Note: the PDK is modified. The flow below ran on IHP SG13G2 with a modified .lib file, in which the cells' delays, pin capacitances and power were randomly rescaled. The results are therefore not those of the original IHP SG13G2. The other PDK files (.lef, .gds, wire RC) are unchanged.

`src/rtl/imem_pkg.sv`:
```
// Shared instruction-memory parameters and the loader FSM encoding.
// The read side of the instruction memory uses the same ADDR_W.
package imem_pkg;
  localparam int ADDR_W    = 10;
  localparam int MAX_WORDS = 1024;

  typedef enum logic [2:0] {
    ST_IDLE,
    ST_LEN_LO,
    ST_LEN_HI,
    ST_DATA,
    ST_CSUM,
    ST_DONE,
    ST_ERR
  } state_t;
endpackage

```
`src/rtl/imem_loader_if.sv`:
```
// Byte-stream input, instruction-memory write port and load status.
// master = loader side, slave = byte source / memory / CPU side.
interface imem_loader_if;
  import imem_pkg::*;

  logic              start;
  logic              byte_vld;
  logic [7:0]        byte_dat;
  logic              wr_en;
  logic [ADDR_W-1:0] wr_addr;
  logic [31:0]       wr_dat;
  logic              cpu_hold;
  logic              done;
  logic              error;

  modport master (
    input  start, byte_vld, byte_dat,
    output wr_en, wr_addr, wr_dat, cpu_hold, done, error
  );

  modport slave (
    output start, byte_vld, byte_dat,
    input  wr_en, wr_addr, wr_dat, cpu_hold, done, error
  );
endinterface

```
`src/rtl/imem_loader_packer.sv`:
```
// Packs little-endian bytes into 32-bit words and XORs them into a checksum.
// word_next/word_ready are combinational on the lane-3 byte; no backpressure.
module byte_word_packer (
  input  logic        clk,
  input  logic        rst_n,
  input  logic        clr,
  input  logic        en,
  input  logic [7:0]  byte_dat,
  output logic [31:0] word_next,
  output logic        word_ready,
  output logic [7:0]  csum
);
  logic [1:0]  lane_cnt;
  logic [31:0] word_q;

  // Shifting in from the top leaves byte 0 in bits 7:0 after four bytes.
  assign word_next  = {byte_dat, word_q[31:8]};
  assign word_ready = en && (lane_cnt == 2'd3);

  always_ff @(posedge clk or negedge rst_n) begin
    if (!rst_n) begin
      lane_cnt <= 2'd0;
      word_q   <= 32'd0;
      csum     <= 8'd0;
    end else if (clr) begin
      lane_cnt <= 2'd0;
      word_q   <= 32'd0;
      csum     <= 8'd0;
    end else if (en) begin
      lane_cnt <= lane_cnt + 2'd1;
      word_q   <= word_next;
      csum     <= csum ^ byte_dat;
    end
  end
endmodule

```
`src/rtl/imem_loader.sv`:
```
// Loads a framed byte-stream program image into instruction memory, holding the CPU in reset.
// Registered outputs, one write per 4 accepted payload bytes; input is never backpressured.
module imem_loader
  import imem_pkg::*;
(
  input  logic           clk,
  input  logic           rst_n,
  imem_loader_if.master  bus
);
  state_t            state, state_nxt;
  logic [7:0]        len_lo;
  logic [15:0]       len_full;
  logic [15:0]       rem;
  logic [ADDR_W-1:0] addr;

  logic        start_load, len_ld, rem_ld, wr_fire, go_done, go_err;
  logic        pack_clr, pack_en;
  logic [31:0] word_next;
  logic        word_ready;
  logic [7:0]  csum_acc;

  assign len_full = {bus.byte_dat, len_lo};

  byte_word_packer u_packer (
    .clk        (clk),
    .rst_n      (rst_n),
    .clr        (pack_clr),
    .en         (pack_en),
    .byte_dat   (bus.byte_dat),
    .word_next  (word_next),
    .word_ready (word_ready),
    .csum       (csum_acc)
  );

  always_ff @(posedge clk or negedge rst_n) begin
    if (!rst_n) state <= ST_IDLE;
    else        state <= state_nxt;
  end

  always_comb begin
    state_nxt  = state;
    start_load = 1'b0;
    pack_clr   = 1'b0;
    pack_en    = 1'b0;
    len_ld     = 1'b0;
    rem_ld     = 1'b0;
    wr_fire    = 1'b0;
    go_done    = 1'b0;
    go_err     = 1'b0;
    case (state)
      ST_IDLE, ST_DONE, ST_ERR: begin
        // Bytes arriving here, including alongside start, are discarded.
        if (bus.start) begin
          start_load = 1'b1;
          pack_clr   = 1'b1;
          state_nxt  = ST_LEN_LO;
        end
      end
      ST_LEN_LO: begin
        if (bus.byte_vld) begin
          len_ld    = 1'b1;
          state_nxt = ST_LEN_HI;
        end
      end
      ST_LEN_HI: begin
        if (bus.byte_vld) begin
          if (len_full == 16'd0 || len_full > 16'(MAX_WORDS)) begin
            go_err    = 1'b1;
            state_nxt = ST_ERR;
          end else begin
            rem_ld    = 1'b1;
            state_nxt = ST_DATA;
          end
        end
      end
      ST_DATA: begin
        if (bus.byte_vld) begin
          pack_en = 1'b1;
          if (word_ready) begin
            wr_fire = 1'b1;
            if (rem == 16'd1) state_nxt = ST_CSUM;
          end
        end
      end
      ST_CSUM: begin
        if (bus.byte_vld) begin
          if (bus.byte_dat == csum_acc) begin
            go_done   = 1'b1;
            state_nxt = ST_DONE;
          end else begin
            go_err    = 1'b1;
            state_nxt = ST_ERR;
          end
        end
      end
      default: state_nxt = ST_IDLE;
    endcase
  end

  always_ff @(posedge clk or negedge rst_n) begin
    if (!rst_n) begin
      len_lo       <= 8'd0;
      rem          <= 16'd0;
      addr         <= '0;
      bus.wr_en    <= 1'b0;
      bus.wr_addr  <= '0;
      bus.wr_dat   <= 32'd0;
      bus.cpu_hold <= 1'b0;
      bus.done     <= 1'b0;
      bus.error    <= 1'b0;
    end else begin
      bus.wr_en <= wr_fire;
      if (len_ld) len_lo <= bus.byte_dat;
      if (rem_ld)       rem <= len_full;
      else if (wr_fire) rem <= rem - 16'd1;
      // wr_addr is only updated on a write so it holds the last address.
      if (wr_fire) begin
        bus.wr_addr <= addr;
        bus.wr_dat  <= word_next;
        addr        <= addr + ADDR_W'(1);
      end
      if (start_load) begin
        addr         <= '0;
        bus.cpu_hold <= 1'b1;
        bus.done     <= 1'b0;
        bus.error    <= 1'b0;
      end
      if (go_done) begin
        bus.done     <= 1'b1;
        bus.cpu_hold <= 1'b0;
      end
      if (go_err) begin
        bus.error    <= 1'b1;
        bus.cpu_hold <= 1'b0;
      end
    end
  end
endmodule

```
`src/flat_wrapper.sv`:
```
// flat-port wrapper written by rule: the top's interface ports become plain ports
module imem_loader_flat import imem_pkg::*;
  (clk, rst_n, bus_start, bus_byte_vld, bus_byte_dat, bus_wr_en, bus_wr_addr, bus_wr_dat, bus_cpu_hold, bus_done, bus_error);
  imem_loader_if bus_i ();
  input  logic clk;
  input  logic rst_n;
  input wire logic [$bits(bus_i.start)-1:0] bus_start;
  input wire logic [$bits(bus_i.byte_vld)-1:0] bus_byte_vld;
  input wire logic [$bits(bus_i.byte_dat)-1:0] bus_byte_dat;
  output wire logic [$bits(bus_i.wr_en)-1:0] bus_wr_en;
  output wire logic [$bits(bus_i.wr_addr)-1:0] bus_wr_addr;
  output wire logic [$bits(bus_i.wr_dat)-1:0] bus_wr_dat;
  output wire logic [$bits(bus_i.cpu_hold)-1:0] bus_cpu_hold;
  output wire logic [$bits(bus_i.done)-1:0] bus_done;
  output wire logic [$bits(bus_i.error)-1:0] bus_error;
  assign bus_i.start = bus_start;
  assign bus_i.byte_vld = bus_byte_vld;
  assign bus_i.byte_dat = bus_byte_dat;
  assign bus_wr_en = bus_i.wr_en;
  assign bus_wr_addr = bus_i.wr_addr;
  assign bus_wr_dat = bus_i.wr_dat;
  assign bus_cpu_hold = bus_i.cpu_hold;
  assign bus_done = bus_i.done;
  assign bus_error = bus_i.error;
  imem_loader u_core (.clk(clk), .rst_n(rst_n), .bus(bus_i));
endmodule
```
`config.mk`:
```
export PLATFORM = ihp-sg13g2
export DESIGN_NAME = imem_loader_flat
export DESIGN_NICKNAME = d
export VERILOG_FILES = /design/src/rtl/imem_pkg.sv /design/src/rtl/imem_loader_if.sv /design/src/rtl/imem_loader_packer.sv /design/src/rtl/imem_loader.sv /design/src/flat_wrapper.sv
export SDC_FILE = /design/constraint.sdc
export NUM_CORES = 1
export LEC_CHECK = 0
export BUFFER_PORTS_ARGS = -buffer_cell sg13g2_buf_4
export CAP_MARGIN = 20
export CORE_MARGIN = 25
export CORE_UTILIZATION = 45
export CTS_CLUSTER_SIZE = 8
export DETAILED_ROUTE_END_ITERATION = 6
export LIB_FILES = /design/modified/sg13g2_stdcell_typ_1p20V_25C.lib
export PLACE_DENSITY = 0.68
export SKIP_CTS_REPAIR_TIMING = 1
export SYNTH_ARGS = -nofsm -noshare
export SYNTH_HDL_FRONTEND = slang
export SYNTH_SLANG_ARGS = --single-unit
```
`constraint.sdc`:
```
create_clock -name clk -period 0.8 [get_ports clk]
set_input_delay 0.04 -clock clk [delete_from_list [all_inputs] [get_ports clk]]
set_output_delay 0.04 -clock clk [all_outputs]
set_load 0.01 [all_outputs]
```
`ihp-sg13g2_excerpts/config.mk`:
```
# Excerpt of ihp-sg13g2/config.mk
# The design's config.mk overrides what is set with ?=.
export DONT_USE_CELLS += \
sg13g2_lgcp_1 \
sg13g2_sighold \
sg13g2_slgcp_1 \
sg13g2_dfrbp_2
export IO_PLACER_V ?= Metal2
export IO_PLACER_H ?= Metal3
export CORE_MARGIN ?= 17.5
export PLACE_DENSITY ?= 0.65
export MIN_ROUTING_LAYER    ?= Metal2
export MAX_ROUTING_LAYER    ?= Metal5
```
`ihp-sg13g2_excerpts/tech.lef`:
```
# Excerpt of ihp-sg13g2/lef/sg13g2_tech.lef
LAYER Metal1
  TYPE ROUTING ;
  DIRECTION HORIZONTAL ;
  PITCH 0.42 ;
  WIDTH 0.16 ;
END Metal1
LAYER Metal2
  TYPE ROUTING ;
  DIRECTION VERTICAL ;
  PITCH 0.48 ;
  WIDTH 0.20 ;
END Metal2
LAYER Metal3
  TYPE ROUTING ;
  DIRECTION HORIZONTAL ;
  PITCH 0.42 ;
  WIDTH 0.20 ;
END Metal3
LAYER Metal4
  TYPE ROUTING ;
  DIRECTION VERTICAL ;
  PITCH 0.48 ;
  WIDTH 0.20 ;
END Metal4
LAYER Metal5
  TYPE ROUTING ;
  DIRECTION HORIZONTAL ;
  PITCH 0.42 ;
  WIDTH 0.20 ;
END Metal5
# Excerpt of ihp-sg13g2/lef/sg13g2_stdcell.lef
SITE CoreSite
  CLASS CORE ;
  SIZE 0.48 BY 3.78 ;
END CoreSite
```
`ihp-sg13g2_excerpts/setRC.tcl`:
```
# Excerpt of ihp-sg13g2/setRC.tcl
# Resistance in kohm and capacitance in pF, per um of wire. Final timing uses extracted values instead.
set_layer_rc -layer Metal2 -resistance 2.53519E-03 -capacitance 1.69121E-04
set_layer_rc -layer Metal3 -resistance 1.54329E-03 -capacitance 1.82832E-04
set_layer_rc -layer Metal4 -resistance 6.31424E-04 -capacitance 1.66454E-04
set_layer_rc -layer Metal5 -resistance 6.84051E-04 -capacitance 8.57431E-05
set_wire_rc -signal -resistance 2.07259E-03 -capacitance 1.73072E-04
set_wire_rc -clock -resistance 2.48603E-03 -capacitance 1.44812E-04
```
`ihp-sg13g2_excerpts/modified/cells.lib`:
```
/* Modified .lib (not the original IHP SG13G2 values) */
/* An excerpt, not the whole library; the values are the modified ones that the flow read. Cells:
   for some kinds of gate, the type with the most instances after synthesis (run 1). It also covers
   part of the worst setup path after synthesis (run 1). Delay tables are given for some arcs of
   that path, cut to the rows and columns near its slews and loads. Where several tables fit an
   arc's edges, the slowest sets its delay; tables that set no delay on this path are left out. The
   other tables are samples, cut to their first index points. Other cells, attributes and tables are
   omitted. */
/* /design/modified/sg13g2_stdcell_typ_1p20V_25C.lib (modified) */
library (sg13g2_stdcell_typ_1p20V_25C) {
  delay_model : table_lookup;
  capacitive_load_unit (1,pf);
  leakage_power_unit : "1pW";
  time_unit : "1ns";
  voltage_unit : "1V";
  nom_voltage : 1.2;
  power_lut_template (POWER_7x7ds1) {
    variable_1 : input_transition_time;
    variable_2 : total_output_net_capacitance;
  }
  lu_table_template (TIMING_DELAY_7x7ds1) {
    variable_1 : input_net_transition;
    variable_2 : total_output_net_capacitance;
  }
  power_lut_template (passive_POWER_7x1ds1) {
    variable_1 : input_transition_time;
  }
  cell (sg13g2_a21oi_1) {
    area : 9.072;
    cell_leakage_power : 193.466;
    pin (Y) {
      direction : "output";
      function : "!((A1*A2)+B1)";
      max_capacitance : 0.3;
      timing () {
        related_pin : "A1";
        timing_sense : negative_unate;
        timing_type : combinational;
        cell_rise (TIMING_DELAY_7x7ds1) {
          index_1 ("0.0186, 0.0966, 0.174");
          index_2 ("0.001, 0.0234");
          values ( \
            "0.0422192, 0.160833", \
            "0.065383, 0.190046", \
            "0.0780629, 0.214607" \
          );
        }
      }
    }
    pin (A1) {
      direction : "input";
      capacitance : 0.00370712;
      rise_capacitance : 0.00367268;
      fall_capacitance : 0.00374156;
    }
    pin (A2) {
      direction : "input";
      capacitance : 0.00375087;
      rise_capacitance : 0.00380786;
      fall_capacitance : 0.00369389;
    }
    pin (B1) {
      direction : "input";
      capacitance : 0.0035403;
      rise_capacitance : 0.00362702;
      fall_capacitance : 0.00345358;
    }
  }
  cell (sg13g2_and3_1) {
    area : 12.7008;
    cell_leakage_power : 243.459;
    pin (X) {
      direction : "output";
      function : "(A*B*C)";
      max_capacitance : 0.3;
      timing () {
        related_pin : "A";
        timing_sense : positive_unate;
        timing_type : combinational;
        cell_rise (TIMING_DELAY_7x7ds1) {
          index_1 ("0.0186, 0.0966, 0.174");
          index_2 ("0.001, 0.0234, 0.039");
          values ( \
            "0.0557382, 0.102615, 0.129872", \
            "0.075454, 0.122647, 0.150083", \
            "0.0898064, 0.137951, 0.1654" \
          );
        }
      }
    }
    pin (A) {
      direction : "input";
      capacitance : 0.00347394;
      rise_capacitance : 0.00346418;
      fall_capacitance : 0.00348368;
    }
    pin (B) {
      direction : "input";
      capacitance : 0.00344474;
      rise_capacitance : 0.00350245;
      fall_capacitance : 0.00338704;
    }
    pin (C) {
      direction : "input";
      capacitance : 0.0034558;
      rise_capacitance : 0.00352996;
      fall_capacitance : 0.00338164;
    }
  }
  cell (sg13g2_buf_2) {
    area : 9.072;
    cell_leakage_power : 147.051;
    pin (X) {
      direction : "output";
      function : "A";
      max_capacitance : 0.6;
      timing () {
        related_pin : "A";
        timing_sense : positive_unate;
        timing_type : combinational;
        cell_rise (TIMING_DELAY_7x7ds1) {
          index_1 ("0.0186, 0.0966");
          index_2 ("0.001, 0.0468, 0.078, 0.1296");
          values ( \
            "0.0426119, 0.0959135, 0.129175, 0.183858", \
            "0.0710664, 0.125189, 0.158414, 0.213059" \
          );
        }
      }
    }
    pin (A) {
      direction : "input";
      capacitance : 0.00361458;
      rise_capacitance : 0.00367494;
      fall_capacitance : 0.00355422;
    }
  }
  cell (sg13g2_dfrbpq_1) {
    area : 48.9888;
    cell_leakage_power : 408.413;
    pin (Q) {
      direction : "output";
      function : "IQ";
      max_capacitance : 0.3;
      timing () {
        related_pin : "CLK";
        timing_sense : non_unate;
        timing_type : rising_edge;
        cell_fall (TIMING_DELAY_7x7ds1) {
          index_1 ("0.0186, 0.0966");
          index_2 ("0.001, 0.0234");
          values ( \
            "0.0879424, 0.119197", \
            "0.10938, 0.140706" \
          );
        }
      }
    }
    pin (CLK) {
      direction : "input";
      capacitance : 0.00268659;
      rise_capacitance : 0.00288027;
      fall_capacitance : 0.00246063;
      internal_power () {
        rise_power (passive_POWER_7x1ds1) {
          index_1 ("0.0186, 0.0966");
          values ( \
            "0.010384, 0.0100209" \
          );
        }
      }
    }
    pin (D) {
      direction : "input";
      capacitance : 0.00137703;
      rise_capacitance : 0.00136724;
      fall_capacitance : 0.00138683;
    }
    pin (RESET_B) {
      direction : "input";
      capacitance : 0.00493406;
      rise_capacitance : 0.00494369;
      fall_capacitance : 0.00492603;
    }
    ff (IQ,IQN) {
      clear : "RESET_B'";
      clocked_on : "CLK";
      next_state : "D";
    }
  }
  cell (sg13g2_inv_1) {
    area : 5.4432;
    cell_leakage_power : 54.1828;
    pin (Y) {
      direction : "output";
      function : "!(A)";
      max_capacitance : 0.3;
      timing () {
        related_pin : "A";
        timing_sense : negative_unate;
        timing_type : combinational;
        cell_rise (TIMING_DELAY_7x7ds1) {
          index_1 ("0.0186, 0.0966, 0.174");
          index_2 ("0.001, 0.0234");
          values ( \
            "0.0191252, 0.0789541", \
            "0.0370451, 0.118462", \
            "0.0459971, 0.149758" \
          );
        }
      }
    }
    pin (A) {
      direction : "input";
      capacitance : 0.00369901;
      rise_capacitance : 0.00376577;
      fall_capacitance : 0.00363227;
    }
  }
  cell (sg13g2_mux2_1) {
    area : 18.144;
    cell_leakage_power : 315.314;
    pin (X) {
      direction : "output";
      function : "(!S*A0)+(S*A1)";
      max_capacitance : 0.3;
      timing () {
        related_pin : "S";
        timing_sense : negative_unate;
        timing_type : combinational;
        when : "(A0 * !A1)";
        cell_fall (TIMING_DELAY_7x7ds1) {
          index_1 ("0.0186, 0.0966, 0.174");
          index_2 ("0.001, 0.0234");
          values ( \
            "0.0803921, 0.118717", \
            "0.0997554, 0.138038", \
            "0.112094, 0.150309" \
          );
        }
      }
      internal_power () {
        related_pin : "S";
        rise_power (POWER_7x7ds1) {
          index_1 ("0.0186, 0.0966");
          index_2 ("0.001, 0.0234, 0.039");
          values ( \
            "0.00807833, 0.00841706, 0.00844153", \
            "0.00799703, 0.00831859, 0.00837057" \
          );
        }
      }
    }
    pin (A0) {
      direction : "input";
      capacitance : 0.00367033;
      rise_capacitance : 0.00372637;
      fall_capacitance : 0.00361427;
    }
    pin (A1) {
      direction : "input";
      capacitance : 0.00380769;
      rise_capacitance : 0.00386351;
      fall_capacitance : 0.00375186;
    }
    pin (S) {
      direction : "input";
      capacitance : 0.00666641;
      rise_capacitance : 0.0067275;
      fall_capacitance : 0.00660532;
    }
  }
  cell (sg13g2_nand2_1) {
    area : 7.2576;
    cell_leakage_power : 112.931;
    pin (Y) {
      direction : "output";
      function : "!(A*B)";
      max_capacitance : 0.3;
      timing () {
        related_pin : "B";
        timing_sense : negative_unate;
        timing_type : combinational;
        cell_fall (TIMING_DELAY_7x7ds1) {
          index_1 ("0.0186, 0.0966");
          index_2 ("0.001, 0.0234");
          values ( \
            "0.0333079, 0.121766", \
            "0.0567097, 0.156807" \
          );
        }
      }
    }
    pin (A) {
      direction : "input";
      capacitance : 0.00352083;
      rise_capacitance : 0.00357172;
      fall_capacitance : 0.00346995;
    }
    pin (B) {
      direction : "input";
      capacitance : 0.00363331;
      rise_capacitance : 0.00377716;
      fall_capacitance : 0.00348944;
    }
  }
  cell (sg13g2_nor2_1) {
    area : 7.2576;
    cell_leakage_power : 125.214;
    pin (Y) {
      direction : "output";
      function : "!(A+B)";
      max_capacitance : 0.3;
    }
    pin (A) {
      direction : "input";
      capacitance : 0.00331434;
      rise_capacitance : 0.00328328;
      fall_capacitance : 0.00334541;
    }
    pin (B) {
      direction : "input";
      capacitance : 0.00318178;
      rise_capacitance : 0.00326212;
      fall_capacitance : 0.00310142;
    }
  }
  cell (sg13g2_nor4_1) {
    area : 10.8864;
    pin (Y) {
      direction : "output";
      function : "!(A+B+C+D)";
      max_capacitance : 0.3;
      timing () {
        related_pin : "D";
        timing_sense : negative_unate;
        timing_type : combinational;
        cell_rise (TIMING_DELAY_7x7ds1) {
          index_1 ("0.0186, 0.0966");
          index_2 ("0.001, 0.0234");
          values ( \
            "0.0434823, 0.207817", \
            "0.0584016, 0.223358" \
          );
        }
      }
    }
    pin (A) {
      direction : "input";
      capacitance : 0.00325556;
      rise_capacitance : 0.00321812;
      fall_capacitance : 0.00329299;
    }
    pin (B) {
      direction : "input";
      capacitance : 0.00327327;
      rise_capacitance : 0.00326332;
      fall_capacitance : 0.00328321;
    }
    pin (C) {
      direction : "input";
      capacitance : 0.00323984;
      rise_capacitance : 0.00325493;
      fall_capacitance : 0.00322474;
    }
    pin (D) {
      direction : "input";
      capacitance : 0.00308752;
      rise_capacitance : 0.00318766;
      fall_capacitance : 0.0029874;
    }
  }
  cell (sg13g2_o21ai_1) {
    area : 9.072;
    cell_leakage_power : 177.296;
    pin (Y) {
      direction : "output";
      function : "!((A1+A2)*B1)";
      max_capacitance : 0.3;
      timing () {
        related_pin : "A1";
        timing_sense : negative_unate;
        timing_type : combinational;
        cell_rise (TIMING_DELAY_7x7ds1) {
          index_1 ("0.0186, 0.0966, 0.174");
          index_2 ("0.001, 0.0234");
          values ( \
            "0.0481259, 0.161011", \
            "0.0686508, 0.184343", \
            "0.0819965, 0.204311" \
          );
        }
      }
      internal_power () {
        related_pin : "B1";
        rise_power (POWER_7x7ds1) {
          index_1 ("0.0186, 0.0966, 0.174");
          index_2 ("0.001, 0.0234, 0.039");
          values ( \
            "0.00170888, 0.00222709, 0.0022194", \
            "0.00155412, 0.00198893, 0.00202825", \
            "0.00170374, 0.00184296, 0.00198055" \
          );
        }
      }
    }
    pin (A1) {
      direction : "input";
      capacitance : 0.00411329;
      rise_capacitance : 0.0042263;
      fall_capacitance : 0.00400028;
    }
    pin (A2) {
      direction : "input";
      capacitance : 0.00407553;
      rise_capacitance : 0.0043036;
      fall_capacitance : 0.00384747;
    }
    pin (B1) {
      direction : "input";
      capacitance : 0.00391575;
      rise_capacitance : 0.00402554;
      fall_capacitance : 0.00380596;
    }
  }
  cell (sg13g2_or2_1) {
    area : 9.072;
    cell_leakage_power : 172.343;
    pin (X) {
      direction : "output";
      function : "(A+B)";
      max_capacitance : 0.3;
      timing () {
        related_pin : "A";
        timing_sense : positive_unate;
        timing_type : combinational;
        cell_rise (TIMING_DELAY_7x7ds1) {
          index_1 ("0.0186, 0.0966, 0.174");
          index_2 ("0.001, 0.0234");
          values ( \
            "0.05073, 0.110107", \
            "0.0841774, 0.144025", \
            "0.105747, 0.166378" \
          );
        }
      }
    }
    pin (A) {
      direction : "input";
      capacitance : 0.0025675;
      rise_capacitance : 0.00255767;
      fall_capacitance : 0.00257732;
    }
    pin (B) {
      direction : "input";
      capacitance : 0.002389;
      rise_capacitance : 0.00244292;
      fall_capacitance : 0.00233508;
    }
  }
  cell (sg13g2_xnor2_1) {
    area : 14.5152;
    cell_leakage_power : 276.569;
    pin (Y) {
      direction : "output";
      function : "!(A^B)";
      max_capacitance : 0.3;
    }
    pin (A) {
      direction : "input";
      capacitance : 0.00640884;
      rise_capacitance : 0.00644668;
      fall_capacitance : 0.006371;
    }
    pin (B) {
      direction : "input";
      capacitance : 0.00580067;
      rise_capacitance : 0.00582496;
      fall_capacitance : 0.00577639;
    }
  }
  cell (sg13g2_xor2_1) {
    area : 14.5152;
    pin (X) {
      direction : "output";
      function : "(A^B)";
      max_capacitance : 0.3;
      timing () {
        related_pin : "B";
        timing_sense : non_unate;
        timing_type : combinational;
        cell_rise (TIMING_DELAY_7x7ds1) {
          index_1 ("0.0186, 0.0966");
          index_2 ("0.001, 0.0234, 0.039");
          values ( \
            "0.0342613, 0.12452, 0.185843", \
            "0.0521616, 0.146403, 0.208029" \
          );
        }
      }
    }
    pin (A) {
      direction : "input";
      capacitance : 0.00654961;
      rise_capacitance : 0.00662756;
      fall_capacitance : 0.00647164;
    }
    pin (B) {
      direction : "input";
      capacitance : 0.0058546;
      rise_capacitance : 0.00594712;
      fall_capacitance : 0.00576207;
    }
  }
}
```
The following results are with the modified .lib, not the original.
# Yosys cells after proc, flatten, opt, wreduce, memory -nomap -nowiden
# Index checks and enable logic that the tools add are counted.
[classes]
add_sub_neg = 3
order_cmp = 1
eq_ne = 16
n_mux = 45
bitwise_logic = 1
n_reduce_logical = 12
[op_table]
columns = ["op", "count"]
rows = [
  ["$mux W32", 2],
  ["$mux W16", 2],
  ["$mux W1", 24],
  ["$mux W3", 8],
  ["$mux W10", 2],
  ["$eq A16 B1 Y1 const B", 1],
  ["$gt A16 B11 Y1 const B", 1],
  ["$logic_not A16 Y1", 1],
  ["$mux W8", 2],
  ["$sub A16 B1 Y16 const B", 1],
  ["$pmux W3 S5", 1],
  ["$ne A2 B2 Y1 const B", 6],
  ["$add A10 B1 Y10 const B", 1],
  ["$reduce_bool A2 Y1", 5],
  ["$eq A3 B3 Y1 const B", 3],
  ["$eq A8 B8 Y1", 1],
  ["$xor A8 B8 Y8", 1],
  ["$reduce_and A7 Y1", 1],
  ["$eq A3 B2 Y1 const B", 2],
  ["$mux W2", 3],
  ["$eq A3 B1 Y1 const B", 1],
  ["$logic_not A3 Y1", 1],
  ["$reduce_bool A3 Y1", 1],
  ["$reduce_or A3 Y1", 1],
  ["other kinds (6)", 6],
]
[word_totals]
regBits = 125
in_bits = 12
out_inout_bits = 46
wordCells = 91

# Logic depth before layout (Yosys ltp)
# Gate-level depths: netlist (run 1).
[logic_depth]
ltp_word = 8
mapped_depth = 9
mapped_depth_nobuf = 6

# Cells and area by module
# A second synthesis (run 1) with hierarchy kept.
[hier_totals]
hier_cells = 492
hier_area_um2 = 9792.1
[modules_own_cells]
columns = ["module", "n_inst", "cells_each", "area_per_inst_um2"]
rows = [
  ["imem_loader", 1, 338, 6956.1],
  ["byte_word_packer", 1, 154, 2835.9],
]

# Worst setup path after synthesis (run 1)
# Ideal clock, no wire load.
[synth_path]
kind = "register to register"
startpoint = "register u_core.len_lo[1]"
endpoint = "register u_core.rem[10]"
setup_ns = 0.067
t_arrival_ns = 0.830
required_time_ns = 0.733
setup_slack_ns = -0.097
stages_incl_launch_ff = 9
synth_period_minus_slack_ns = 0.897
cell_sequence = "dfrbpq_1 > nor4_1 > nand3_1 > xor2_1 > nand2_1 > nor4_1 > buf_2 > buf_2 > mux2_1"
[synth_via]
elab_chain_cells = 6
word_cells_on_any_way = 8
cone_classes = "order compare (1); mux (4); reduce/logical (3)"
[synth_lines]
columns = ["element", "line", "rtl"]
rows = [
  ["start: declaration", "imem_loader.sv:11", "logic [7:0] len_lo;"],
  ["start signal: assignment", "imem_loader.sv:113", "if (len_ld) len_lo <= bus.byte_dat;"],
  ["$gt A16 B11 Y1 or $logic_not A16 Y1 (tied branches)", "imem_loader.sv:67", "if (len_full == 16'd0 || len_full > 16'(MAX_WORDS)) begin"],
  ["$logic_or A1 B1 Y1 *", "imem_loader.sv:67", ""],
  ["$mux W1 *", "imem_loader.sv:67", ""],
  ["$mux W1 *", "imem_loader.sv:66", "if (bus.byte_vld) begin"],
  ["$mux W1 *", "imem_loader.sv:50", "case (state)"],
  ["$mux W16 or $reduce_bool A2 Y1 (tied branches)", "--", ""],
  ["end signal: assignment", "imem_loader.sv:114", "if (rem_ld) rem <= len_full;"],
  ["end signal: assignment", "imem_loader.sv:115", "else if (wr_fire) rem <= rem - 16'd1;"],
  ["end: declaration", "imem_loader.sv:13", "logic [15:0] rem;"],
]
# Mark *: on every way between the ends. The rest lies on a longest branch, timed or not.
# A chain may end at the register's enable or synchronous reset.

# Worst setup path in the final report (run 1)
[layout_path]
startpoint = "register u_core.len_lo[1]"
endpoint = "register u_core.rem[7]"
# Same word-level chain as after synthesis.

# Use of the excerpt's cells after synthesis (run 1)
[synth_cells_by_type]
columns = ["lib_cell", "count", "area_um2"]
rows = [
  ["dfrbpq_1", 117, 5731.7],
  ["nand2_1", 61, 442.7],
  ["mux2_1", 60, 1088.6],
  ["o21ai_1", 57, 517.1],
  ["nor2_1", 33, 239.5],
  ["buf_2", 19, 172.4],
  ["xnor2_1", 15, 217.7],
  ["xor2_1", 15, 217.7],
  ["inv_1", 7, 38.1],
  ["nor4_1", 6, 65.3],
  ["a21oi_1", 6, 54.4],
  ["or2_1", 6, 54.4],
  ["and3_1", 2, 25.4],
  ["other types (17)", 53, 573.4],
  ["all cells", 457, 9438.5],
]

# Worst setup path after synthesis (run 1), arc by arc
# Ideal clock, no wire load.
[synth_path_start]
kind = "register to register"
launch_clk_at_ns = 0.0000
[synth_path_arcs]
columns = ["lib_cell", "arc", "edges", "in_slew_ns", "load_pF", "cell_delay_ns", "out_arrival_ns"]
rows = [
  ["dfrbpq_1", "CLK -> Q", "rise -> fall", 0.0000, 0.0107, 0.0963, 0.0963],
  ["nor4_1", "A -> Y", "fall -> rise", 0.0240, 0.0038, 0.0921, 0.1884],
  ["nand3_1", "B -> Y", "rise -> fall", 0.0772, 0.0058, 0.0978, 0.2862],
  ["xor2_1", "B -> X", "fall -> rise", 0.0734, 0.0076, 0.0742, 0.3604],
  ["nand2_1", "B -> Y", "rise -> fall", 0.0628, 0.0061, 0.0682, 0.4286],
  ["nor4_1", "D -> Y", "fall -> rise", 0.0489, 0.0037, 0.0689, 0.4975],
  ["buf_2", "A -> X", "rise -> rise", 0.0773, 0.0440, 0.1147, 0.6122],
  ["buf_2", "A -> X", "rise -> rise", 0.0754, 0.0500, 0.1207, 0.7328],
  ["mux2_1", "S -> X", "rise -> fall", 0.0843, 0.0014, 0.0974, 0.8302],
]
[synth_capture]
t_arrival_ns = 0.8302
required_time_ns = 0.7333
setup_slack_ns = -0.0969

The following results are with the modified .lib, not the original.
==> metrics.md, run 1 <==
| Metric | Value |
|---|---|
| Startpoint Class | `flip-flop` |
| Least-Margin Pin Slew | `0.174 ns` |
| PD cells | `1530 nW/um2` |
| Via density | `5.89` |
| Iteration-0 DRC Markers | `207` |
| Top layer in use | `Metal4` |
| Synth top area share | `0.607` |
| # port buffers | `57` |
| Yosys cell types | `30` |
| Largest net degree at the start of global routing | `17` |
| Top-level I/O count | `58` |
| Post-Route Setup TNS | `-4.07 ns` |
| Clock slew at reported path FFs | `0.02 ns` |
| Max-fanout violation count | `1` |
| GP Congestion | `0.517` |
| Die Span Y | `195 um` |
| Post-Syn Area | `9440 um2` |
| CTS Root Cell | `buf_8` |
| Slew Limit Fails | `0` |
| WL/cell | `26.7 um` |
| Hold_ws | `0.0140 ns` |
| Relative slew slack | `0.930` |
| Drt first pass iters | `4` |
| Area added between synthesis and finish | `41.5%` |
| Seq pwr share | `0.427` |
| Crit end category | `flip-flop` |
| Post-synthesis compound-gate area fraction | `0.0621` |
| Clock network fraction of design power | `0.453` |
| Worst Path Required | `1.04 ns` |
| Sw frac | `0.216` |
| Min Tclk post-route | `0.907 ns` |
| Drt total wl | `18.2 mm` |
| Int Pwr | `16.0 mW` |
| Fin util | `0.663` |
| Gr usage total | `0.0631` |
| Arr. time, crit path | `1.14 ns` |
| Post-Synthesis Cells | `457` |
| Simple-Gate Fraction of Synth Area | `0.139` |
| Static leakage | `574 nW` |
| Core region area | `20100 um2` |
| Number of H-tree levels | `5` |
| Synth warnings | `1` |
| Clock Path Buffers | `3` |
| Number of core rows | `37` |
| Failing checks | `fanout limit, setup timing` |
| HP Class | `in -> reg` |
| Hpwl dp | `12.8 mm` |
| Dpl ws | `-0.131 ns` |
| Clock skew | `0.00954 ns` |
| Fill cell count | `906` |
| Via Count | `4014` |
| Area of the multi-input gates | `3510 um2` |
| Width of the die | `195 um` |
| Max-cap violations | `0` |
| Psw | `4.41 mW` |
| Global-route wire length before repair | `28.1 mm` |
| Metal2 wire length | `9.70 mm` |
| Initial antenna violation count | `0` |
| Final worst setup slack | `-0.107 ns` |
| FMAX | `1100 MHz` |
| Reg area | `5740 um2` |
| CTS buffer count | `49` |
| Grt total ovfl | `0` |
| Initial core utilization | `0.469` |
| DR DRC count | `0` |
| RSZ-0062 raised after global routing | `true` |
| Vias in the first global route | `4192` |
| Crit share post-route | `1.13` |
| Largest area contributor in the netlist | `dfrbpq_1` |
| Tap Cells | `0` |
| Final Hold Vio Count | `0` |
| Sequential share of the synthesized area | `0.607` |
| Comb pwr share | `0.120` |
| Xor/xnor share of the synthesized area | `0.0461` |
| Largest family of logic cells by synthesized area | `simple AND/OR/NAND/NOR gates` |
| #FFs+latches synth | `117` |
| Worst VDD drop | `13300 uV` |
| Synth top area cells | `dfrbpq_1, mux2_1, o21ai_1, nand2_1, nor2_1` |
| Metal3 WL | `8.07 mm` |
| Worst Path Max Fanout | `5` |
| Status | `complete, but fails checks` |
| Worst-Skew Late Latency | `0.31 ns` |
| CTS tree | `built` |
| Clock sink total | `117` |
| Setup CP Type | `reg -> reg` |
| Metal4 WL | `449 um` |
| Post-layout nets | `685` |
| Fraction of layout cells with a size suffix above 1 | `0.277` |
| Syn_nets | `469` |
| Setup violations, final | `75` |
| Mux contribution to synthesized area | `0.115` |
| Post-route ant nets | `0` |
| Die area | `38000 um2` |
| ANT cells | `0` |
| Mean post-synth cell area | `20.7 um2` |
-- Yosys cell counts --
cell / n
or4_1: 3
nor2b_1: 3
xnor2_1: 15
buf_1: 8
inv_1: 7
nand3b_1: 4
a221oi_1: 1
and4_1: 1
nor2b_2: 1
and3_1: 2
xor2_1: 15
nor3_1: 5
nand2_2: 1
buf_2: 19
buf_4: 1
nand4_1: 4
nand2_1: 61
nor2_1: 33
mux2_1: 60
or2_1: 6
or3_1: 2
nand2b_1: 7
dfrbpq_1: 117
nor4_2: 2
nor3_2: 2
nor4_1: 6
a21oi_1: 6
nand3_1: 7
and2_1: 1
o21ai_1: 57
-- cell usage in the layout, fill, tap and decap left out, drive strengths merged --
cell / instances
or2: 6
buf: 243
nand2b: 7
nand3: 7
o21ai: 57
nand3b: 4
xor2: 15
or4: 3
inv: 7
nand2: 62
nor3: 7
nor2b: 4
nor4: 8
nor2: 33
a221oi: 1
nand4: 4
dfrbpq: 117
a21oi: 6
and2: 1
and3: 2
and4: 1
mux2: 60
or3: 2
xnor2: 15
dlygate4sd3: 10
-- path summary, 6_finish.rpt --
path,startpoint,endpoint,slack [ns],cells after the start
setup / recovery,u_core.len_lo[1],u_core.rem[7],-0.11,8
hold / removal,bus_byte_dat[1],u_core.u_packer.csum[1],0.01,5
setup reg to reg,u_core.len_lo[1],u_core.rem[7],-0.11,8
hold reg to reg,u_core.u_packer.word_q[12],u_core.bus.wr_dat[4],0.18,1
max in group asynchronous,rst_n,u_core.bus.wr_dat[18],0.31,4
min in group asynchronous,rst_n,u_core.len_lo[4],0.24,3
-- per-stage QoR --
step	cell area, um2	std cells	total power [mW]
after detailed placement	11100	599	11.0
after floorplan	9490	457	9.90
after global routing	13400	682	21.2
after global placement	11100	599	10.9
final	13400	682	20.4
after CTS	12700	659	20.3
-- registers in the layout, indices dropped and copies added, names as in the netlist --
signal	flops
u_core.addr	10
u_core.bus.cpu_hold	1
u_core.bus.done	1
u_core.bus.error	1
u_core.bus.wr_addr	10
u_core.bus.wr_dat	32
u_core.bus.wr_en	1
u_core.len_lo	8
u_core.rem	16
u_core.state	3
u_core.u_packer.csum	8
u_core.u_packer.lane_cnt	2
u_core.u_packer.word_q	24
-- cells by family (layout without fill, tap and decap cells) --
kind of cell    after synthesis  after routing
flops                       117            117
simple gates                151            151
mux                          60             60
compound gates               64             64
xor+xnor                     30             30
buf+inv                      35            260
-- critical path, cell delays in order, from the launching register on --
cell	delay [ns]
dfrbpq_2	0.10
nor4_2	0.09
nand3_1	0.10
xor2_1	0.11
nand2_2	0.08
nor4_2	0.08
buf_4	0.11
buf_8	0.06
mux2_1	0.09
-- metal layers --
| metal | vias up | GRT usage |
|---|---|---|
| Metal1 | 2101 | - |
| Metal2 | 1842 | 0.153 |
| Metal3 | 71 | 0.104 |
| Metal4 | 0 | 0 |
| Metal5 | - | 0 |
-- final cells by class --
cell class,instances,area share
flip-flops and latches,117,0.429
multi-input cells,305,0.263
repair buffers,193,0.186
clock buffers,60,0.119
inverters,7,0.00285
-- power groups by stage --
stage               clock [mW]  combinational, mW  sequential (mW)
global placement             0               2.22             8.72
detailed placement           0               2.29             8.74
finish                    9.26               2.46             8.71
CTS                       9.32               2.31             8.71
global route              9.67               2.72             8.77
floorplan                    0               1.22             8.69
Note: power is estimated with default switching activity, not from simulation.
==> run 2: changes to the inputs <==
Settings changed: REMOVE_ABC_BUFFERS set to 1.
The following results are with the modified .lib, not the original.
==> run 2 against run 1 <==
The flow finishes with violations (hold timing, fanout limit, setup timing); utilization up 0.59 points; largest cell class unchanged; combinational power increased by 13%; clock power is essentially flat; sequential power hardly changed.
==> metrics.md, run 2 (synthesis results as in run 1) <==
| Metric | Value |
|---|---|
| Status | `complete, but fails checks (unchanged)` |
| Failing checks | `hold timing, fanout limit, setup timing (was fanout limit, setup timing)` |
| Crit-path cells | `nand3b_1, or2_1, or2_2, buf_1, nor3_2, xor2_1, mux2_1 (was nor4_2, nand3_1, xor2_1, nand2_2, nor4_2, buf_4, buf_8, mux2_1)` |
| Via density | `5.86 (was 5.89)` |
| Grt total ovfl | `0 (unchanged)` |
| Vias in the first global route | `4173 (was 4192)` |
| GP Congestion | `0.491 (was 0.517)` |
| PnR Total Power | `20.7 mW (was 20.4 mW)` |
| DR DRC count | `0 (unchanged)` |
| Crit path buffers/inverters | `1 (was 2)` |
| Crit share post-route | `1.13 (about the same)` |
| Fraction of layout cells with a size suffix above 1 | `0.310 (was 0.277)` |
| Worst r2r path cells | `7 (was 8)` |
| Width of the die | `195 um (unchanged)` |
| Post-route ant nets | `0 (unchanged)` |
| CP max stage cell | `nand3b_1 (was xor2_1)` |
| CTS tree | `built (unchanged)` |
| Worst-Skew Late Latency | `0.30 ns (was 0.31 ns)` |
| # port buffers | `57 (unchanged)` |
| WL/cell | `26.8 um (was 26.7 um)` |
| Final worst setup slack | `-0.104 ns (was -0.107 ns)` |
| Metal4 WL | `343 um (was 449 um)` |
| Clock Path Buffers | `3 (unchanged)` |
| Number of core rows | `37 (unchanged)` |
| Drt first pass iters | `4 (unchanged)` |
| Die Span Y | `195 um (unchanged)` |
| Hpwl dp | `12.8 mm (about the same)` |
| Least-Margin Pin Slew | `0.178 ns (was 0.174 ns)` |
| Max incr delay on CP | `0.16 ns (was 0.11 ns)` |
| ANT cells | `0 (unchanged)` |
| Final Hold Vio Count | `1 (was 0)` |
| Area added between synthesis and finish | `42.8% (was 41.5%)` |
| Fill cell count | `894 (was 906)` |
| CTS buffer count | `49 (unchanged)` |
| Hold_ws | `-0.000154 ns (was 0.0140 ns)` |
| Worst Path Max Fanout | `5 (unchanged)` |
| CP top delay family | `simple AND/OR/NAND/NOR gates (unchanged)` |
| Relative slew slack | `0.929 (was 0.930)` |
| Top-level I/O count | `58 (unchanged)` |
| Max reg flops | `32 (unchanged)` |
| Commonest non-fill, non-tap cell in the layout | `dfrbpq_1 (unchanged)` |
| Via Count | `4079 (was 4014)` |
| Post-layout nets | `699 (was 685)` |
| Biggest regs | `u_core.bus.wr_dat: 32 flops, u_core.u_packer.word_q: 24 flops, u_core.rem: 16 flops (unchanged)` |
| Initial antenna violation count | `0 (unchanged)` |
| Tap Cells | `0 (unchanged)` |
| RSZ-0062 raised after global routing | `true (unchanged)` |
| Worst VDD drop | `24900 uV (was 13300 uV)` |
| Largest net degree at the start of global routing | `17 (unchanged)` |
| Worst hold path depth | `3 (was 5)` |
| Max-fanout violation count | `1 (unchanged)` |
| Largest reg by FF count | `u_core.bus.wr_dat (unchanged)` |
| Fin util | `0.669 (was 0.663)` |
| FF-to-FF setup slack | `-0.10 ns (was -0.11 ns)` |
| Max-cap violations | `0 (unchanged)` |
| Clock slew at reported path FFs | `0.02 ns (about the same)` |
| PD cells | `1540 nW/um2 (was 1530 nW/um2)` |
| Setup CP Type | `reg -> reg (unchanged)` |
| CP endpoint | `u_core.rem[4] (was u_core.rem[7])` |
| Gr usage total | `0.0637 (was 0.0631)` |
| FMAX | `1110 MHz (was 1100 MHz)` |
| Metal3 WL | `7.75 mm (was 8.07 mm)` |
| Clock sink total | `117 (unchanged)` |
| Core region area | `20100 um2 (unchanged)` |
| Global-route wire length before repair | `28.5 mm (was 28.1 mm)` |
| Most frequent cells in the layout | `dfrbpq_1, buf_1, buf_4 (unchanged)` |
| Min Tclk post-route | `0.904 ns (was 0.907 ns)` |
| Startpoint Class | `flip-flop (unchanged)` |
| Clock skew | `0.00517 ns (was 0.00954 ns)` |
| Static leakage | `565 nW (was 574 nW)` |
| Initial core utilization | `0.469 (unchanged)` |
| Reg-to-Reg End | `u_core.rem[4] (was u_core.rem[7])` |
| Drt total wl | `18.7 mm (was 18.2 mm)` |
| Worst Path Required | `1.03 ns (was 1.04 ns)` |
| FF-to-FF Start | `u_core.state[2] (was u_core.len_lo[1])` |
| Setup violations, final | `48 (was 75)` |
| Slew Limit Fails | `0 (unchanged)` |
| Crit end category | `flip-flop (unchanged)` |
| Metal2 wire length | `10.6 mm (was 9.70 mm)` |
| Die area | `38000 um2 (unchanged)` |
| HP Class | `in -> reg (unchanged)` |
| Iteration-0 DRC Markers | `283 (was 207)` |
| Stages on worst setup path | `7 (was 8)` |
| Top layer in use | `Metal5 (was Metal4)` |
| Arr. time, crit path | `1.13 ns (was 1.14 ns)` |
| CTS Root Cell | `buf_8 (unchanged)` |
| Number of H-tree levels | `5 (unchanged)` |
| Critical Path Source | `u_core.state[2] (was u_core.len_lo[1])` |
-- run 2: changes by cell type in the layout (fill, tap and decap cells not counted), sizes merged --
| cell | delta |
|---|---|
| buf | +15 |
| dlygate4sd3 | -1 |
-- run 2: metal layers --
layer / track usage / vias up
Metal2: 0.162 / 1861
Metal3: 0.0987 / 72
Metal5: 0 / -
Metal4: 0.000686 / 2
Metal1: - / 2144
-- run 2: worst min path at each step --
| stage | startpoint | endpoint | slack [ns] |
|---|---|---|---|
| 6_report | bus_byte_dat[0] | u_core.rem[8] | -0.0002 |
| 5_1_grt | bus_byte_dat[0] | u_core.rem[8] | 0.007 |
| 4_1_cts | rst_n | u_core.bus.wr_dat[4] | -0.14 |
| 3_5_place_dp | u_core.addr[9] | u_core.addr[9] | 0.17 |
| 3_3_place_gp | u_core.addr[9] | u_core.addr[9] | 0.17 |
| 2_1_floorplan | rst_n | u_core.addr[0] | 0.1 |
-- run 2: power by group --
part / switching, mW / internal [mW]
Sequential: 0.360 / 8.35
Combinational: 1.47 / 1.31
Clock: 2.70 / 6.56
Total: 4.52 / 16.2
-- run 2: through the flow --
stage               area [um2]  TNS [ns]  setup WS (ns)  hold WS (ns)  std cells
detailed placement       11200     -4.85         -0.137         0.174        610
global route             13500     -6.26         -0.166       0.00668        696
floorplan                 9190    -74.10          -1.10        0.0953        429
finish                   13500     -2.19         -0.104     -0.000154        696
CTS                      12800     -5.44         -0.144        -0.142        670
global placement         11200     -3.62         -0.125         0.171        610
-- run 2: final cells by class --
class                           instances  area (um2)  share of cell area
Sequential cell                       117        5740               0.426
Multi-Input combinational cell        305        3620               0.268
Timing Repair Buffer                  207        2500               0.186
Clock buffer                           60        1580               0.118
Inverter                                7        38.1             0.00283
-- run 2: tightest hold or removal path, delay by kind of cell --
kind	cells	cell delay [ns]
buffers and inverters	2	0.16
multiplexers	1	0.08
==> run 3: changes to the inputs <==
Settings changed: CTS_CLUSTER_DIAMETER set to 80, PLACE_DENSITY 0.68 to unset, PLACE_DENSITY_LB_ADDON set to 0.2.
The following results are with the modified .lib, not the original.
==> run 3 against run 2 <==
Highest routed layer is now Metal4; register-to-register slack barely moved; global-route usage is 0.12 points lower; final cell count grew 0.86%; largest power group unchanged; die area stayed put; total power up 0.20%; sequential share of layout area down 0.37 points; the flow finishes with violations (fanout limit, setup timing); via count shrank 0.96%.
==> metrics.md, run 3 (synthesis results as in run 1) <==
| Metric | Value |
|---|---|
| Fill cell count | `888 (was 894)` |
| Largest reg by FF count | `u_core.bus.wr_dat (unchanged)` |
| Post-Route Setup TNS | `-6.04 ns (was -2.19 ns)` |
| Most frequent cells in the layout | `dfrbpq_1, buf_1, buf_4 (unchanged)` |
| CTS tree | `built (unchanged)` |
| Grt total ovfl | `0 (unchanged)` |
| Worst Path Max Fanout | `8 (was 5)` |
| Static leakage | `561 nW (was 565 nW)` |
| Final Hold Vio Count | `0 (was 1)` |
| Number of core rows | `37 (unchanged)` |
| Hpwl dp | `13.0 mm (was 12.8 mm)` |
| HP Class | `in -> reg (unchanged)` |
| Drt total wl | `18.8 mm (was 18.7 mm)` |
| WL/cell | `26.8 um (about the same)` |
| Global-route wire length before repair | `27.8 mm (was 28.5 mm)` |
| Area of the multi-input gates | `3540 um2 (was 3620 um2)` |
| # port buffers | `57 (unchanged)` |
| ANT cells | `0 (unchanged)` |
| Width of the die | `195 um (unchanged)` |
| DR DRC count | `0 (unchanged)` |
| Via Count | `4040 (was 4079)` |
| Worst Path Required | `1.03 ns (about the same)` |
| Dpl ws | `-0.134 ns (was -0.137 ns)` |
| Initial antenna violation count | `0 (unchanged)` |
| CTS Root Cell | `buf_8 (unchanged)` |
| Final worst setup slack | `-0.118 ns (was -0.104 ns)` |
| Die area | `38000 um2 (unchanged)` |
| Initial core utilization | `0.469 (unchanged)` |
| CTS buffer count | `49 (unchanged)` |
| Startpoint Class | `flip-flop (unchanged)` |
| Core region area | `20100 um2 (unchanged)` |
| Clock skew | `0.00981 ns (was 0.00517 ns)` |
| Worst-Skew Late Latency | `0.30 ns (about the same)` |
| Largest net degree at the start of global routing | `17 (unchanged)` |
| Fraction of layout cells with a size suffix above 1 | `0.286 (was 0.310)` |
| Least-Margin Pin Slew | `0.170 ns (was 0.178 ns)` |
| Worst VDD drop | `40000 uV (was 24900 uV)` |
| Crit share post-route | `1.15 (was 1.13)` |
| Drt first pass iters | `4 (unchanged)` |
| Crit end category | `flip-flop (unchanged)` |
| Reg area | `5740 um2 (about the same)` |
| Metal4 WL | `406 um (was 343 um)` |
| FMAX | `1090 MHz (was 1110 MHz)` |
| Post-route ant nets | `0 (unchanged)` |
| Relative slew slack | `0.932 (was 0.929)` |
| Metal3 WL | `7.94 mm (was 7.75 mm)` |
| Biggest regs | `u_core.bus.wr_dat: 32 flops, u_core.u_packer.word_q: 24 flops, u_core.rem: 16 flops (unchanged)` |
| Number of H-tree levels | `5 (unchanged)` |
| PD cells | `1530 nW/um2 (was 1540 nW/um2)` |
| Die Span Y | `195 um (unchanged)` |
| Setup CP Type | `reg -> reg (unchanged)` |
| Vias in the first global route | `4167 (was 4173)` |
| Gr usage total | `0.0625 (was 0.0637)` |
| Min Tclk post-route | `0.918 ns (was 0.904 ns)` |
| Clock Path Buffers | `3 (unchanged)` |
| Commonest non-fill, non-tap cell in the layout | `dfrbpq_1 (unchanged)` |
| Max-fanout violation count | `1 (unchanged)` |
| Post-layout nets | `705 (was 699)` |
| Top-level I/O count | `58 (unchanged)` |
| Area added between synthesis and finish | `44.1% (was 42.8%)` |
| Max-cap violations | `0 (unchanged)` |
| Slew Limit Fails | `0 (unchanged)` |
| Arr. time, crit path | `1.15 ns (was 1.13 ns)` |
| Max reg flops | `32 (unchanged)` |
| Metal2 wire length | `10.5 mm (was 10.6 mm)` |
| GP Congestion | `0.475 (was 0.491)` |
| Tap Cells | `0 (unchanged)` |
| RSZ-0062 raised after global routing | `true (unchanged)` |
| Clock slew at reported path FFs | `0.02 ns (about the same)` |
| Failing checks | `fanout limit, setup timing (was hold timing, fanout limit, setup timing)` |
| Iteration-0 DRC Markers | `174 (was 283)` |
| Via density | `5.75 (was 5.86)` |
| Clock sink total | `117 (unchanged)` |
| Setup violations, final | `100 (was 48)` |
| Status | `complete, but fails checks (unchanged)` |
[run 3: area by class of cell]
type,instances,share of cell area
flip-flops and latches,117,0.422
multi-input cells,305,0.260
repair buffers,213,0.199
clock buffers,60,0.116
inverters,7,0.00280
[run 3: stage by stage]
step                total power, mW  hold WS, ns  cells  instance area [um2]  utilization
floorplan                      9.72       0.0953    429                 9190            -
global placement               11.0        0.173    609                11100        0.551
detailed placement             11.0        0.174    609                11100        0.551
CTS                            20.3       -0.131    669                12700        0.630
global route                   21.5       0.0114    702                13600        0.675
finish                         20.8      0.00802    702                13600        0.675
[run 3: final timing paths]
kind | from | end | slack (ns) | depth (start not counted)
max | u_core.state[2] | u_core.bus.wr_dat[8] | -0.12 | 8
min | bus_byte_dat[5] | u_core.bus.wr_dat[29] | 0.008 | 4
max reg2reg | u_core.state[2] | u_core.bus.wr_dat[8] | -0.12 | 8
min reg2reg | u_core.u_packer.word_q[15] | u_core.bus.wr_dat[7] | 0.18 | 1
max in group asynchronous | rst_n | u_core.u_packer.csum[3] | 0.31 | 4
min in group asynchronous | rst_n | u_core.addr[3] | 0.17 | 2
[run 3: critical path, stage by stage (launching register included)]
cell and delay, ns:
dfrbpq_1 0.10, nand3b_1 0.13, buf_4 0.09, nor3_2 0.13, buf_1 0.09, buf_2 0.08, buf_16 0.07, buf_2 0.07
mux2_1 0.09
[run 3: report_power, final]
part | total [mW] | switching, mW | internal [mW]
sequential | 8.69 | 0.338 | 8.35
clock | 9.26 | 2.70 | 6.56
combinational | 2.82 | 1.47 | 1.36
total | 20.8 | 4.51 | 16.3
[run 3: metal layers]
metal,vias up,track usage,share of wire
Metal4,0,0,0.022
Metal3,59,0.101,0.42
Metal1,2151,-,-
Metal5,-,0,0
Metal2,1830,0.154,0.56
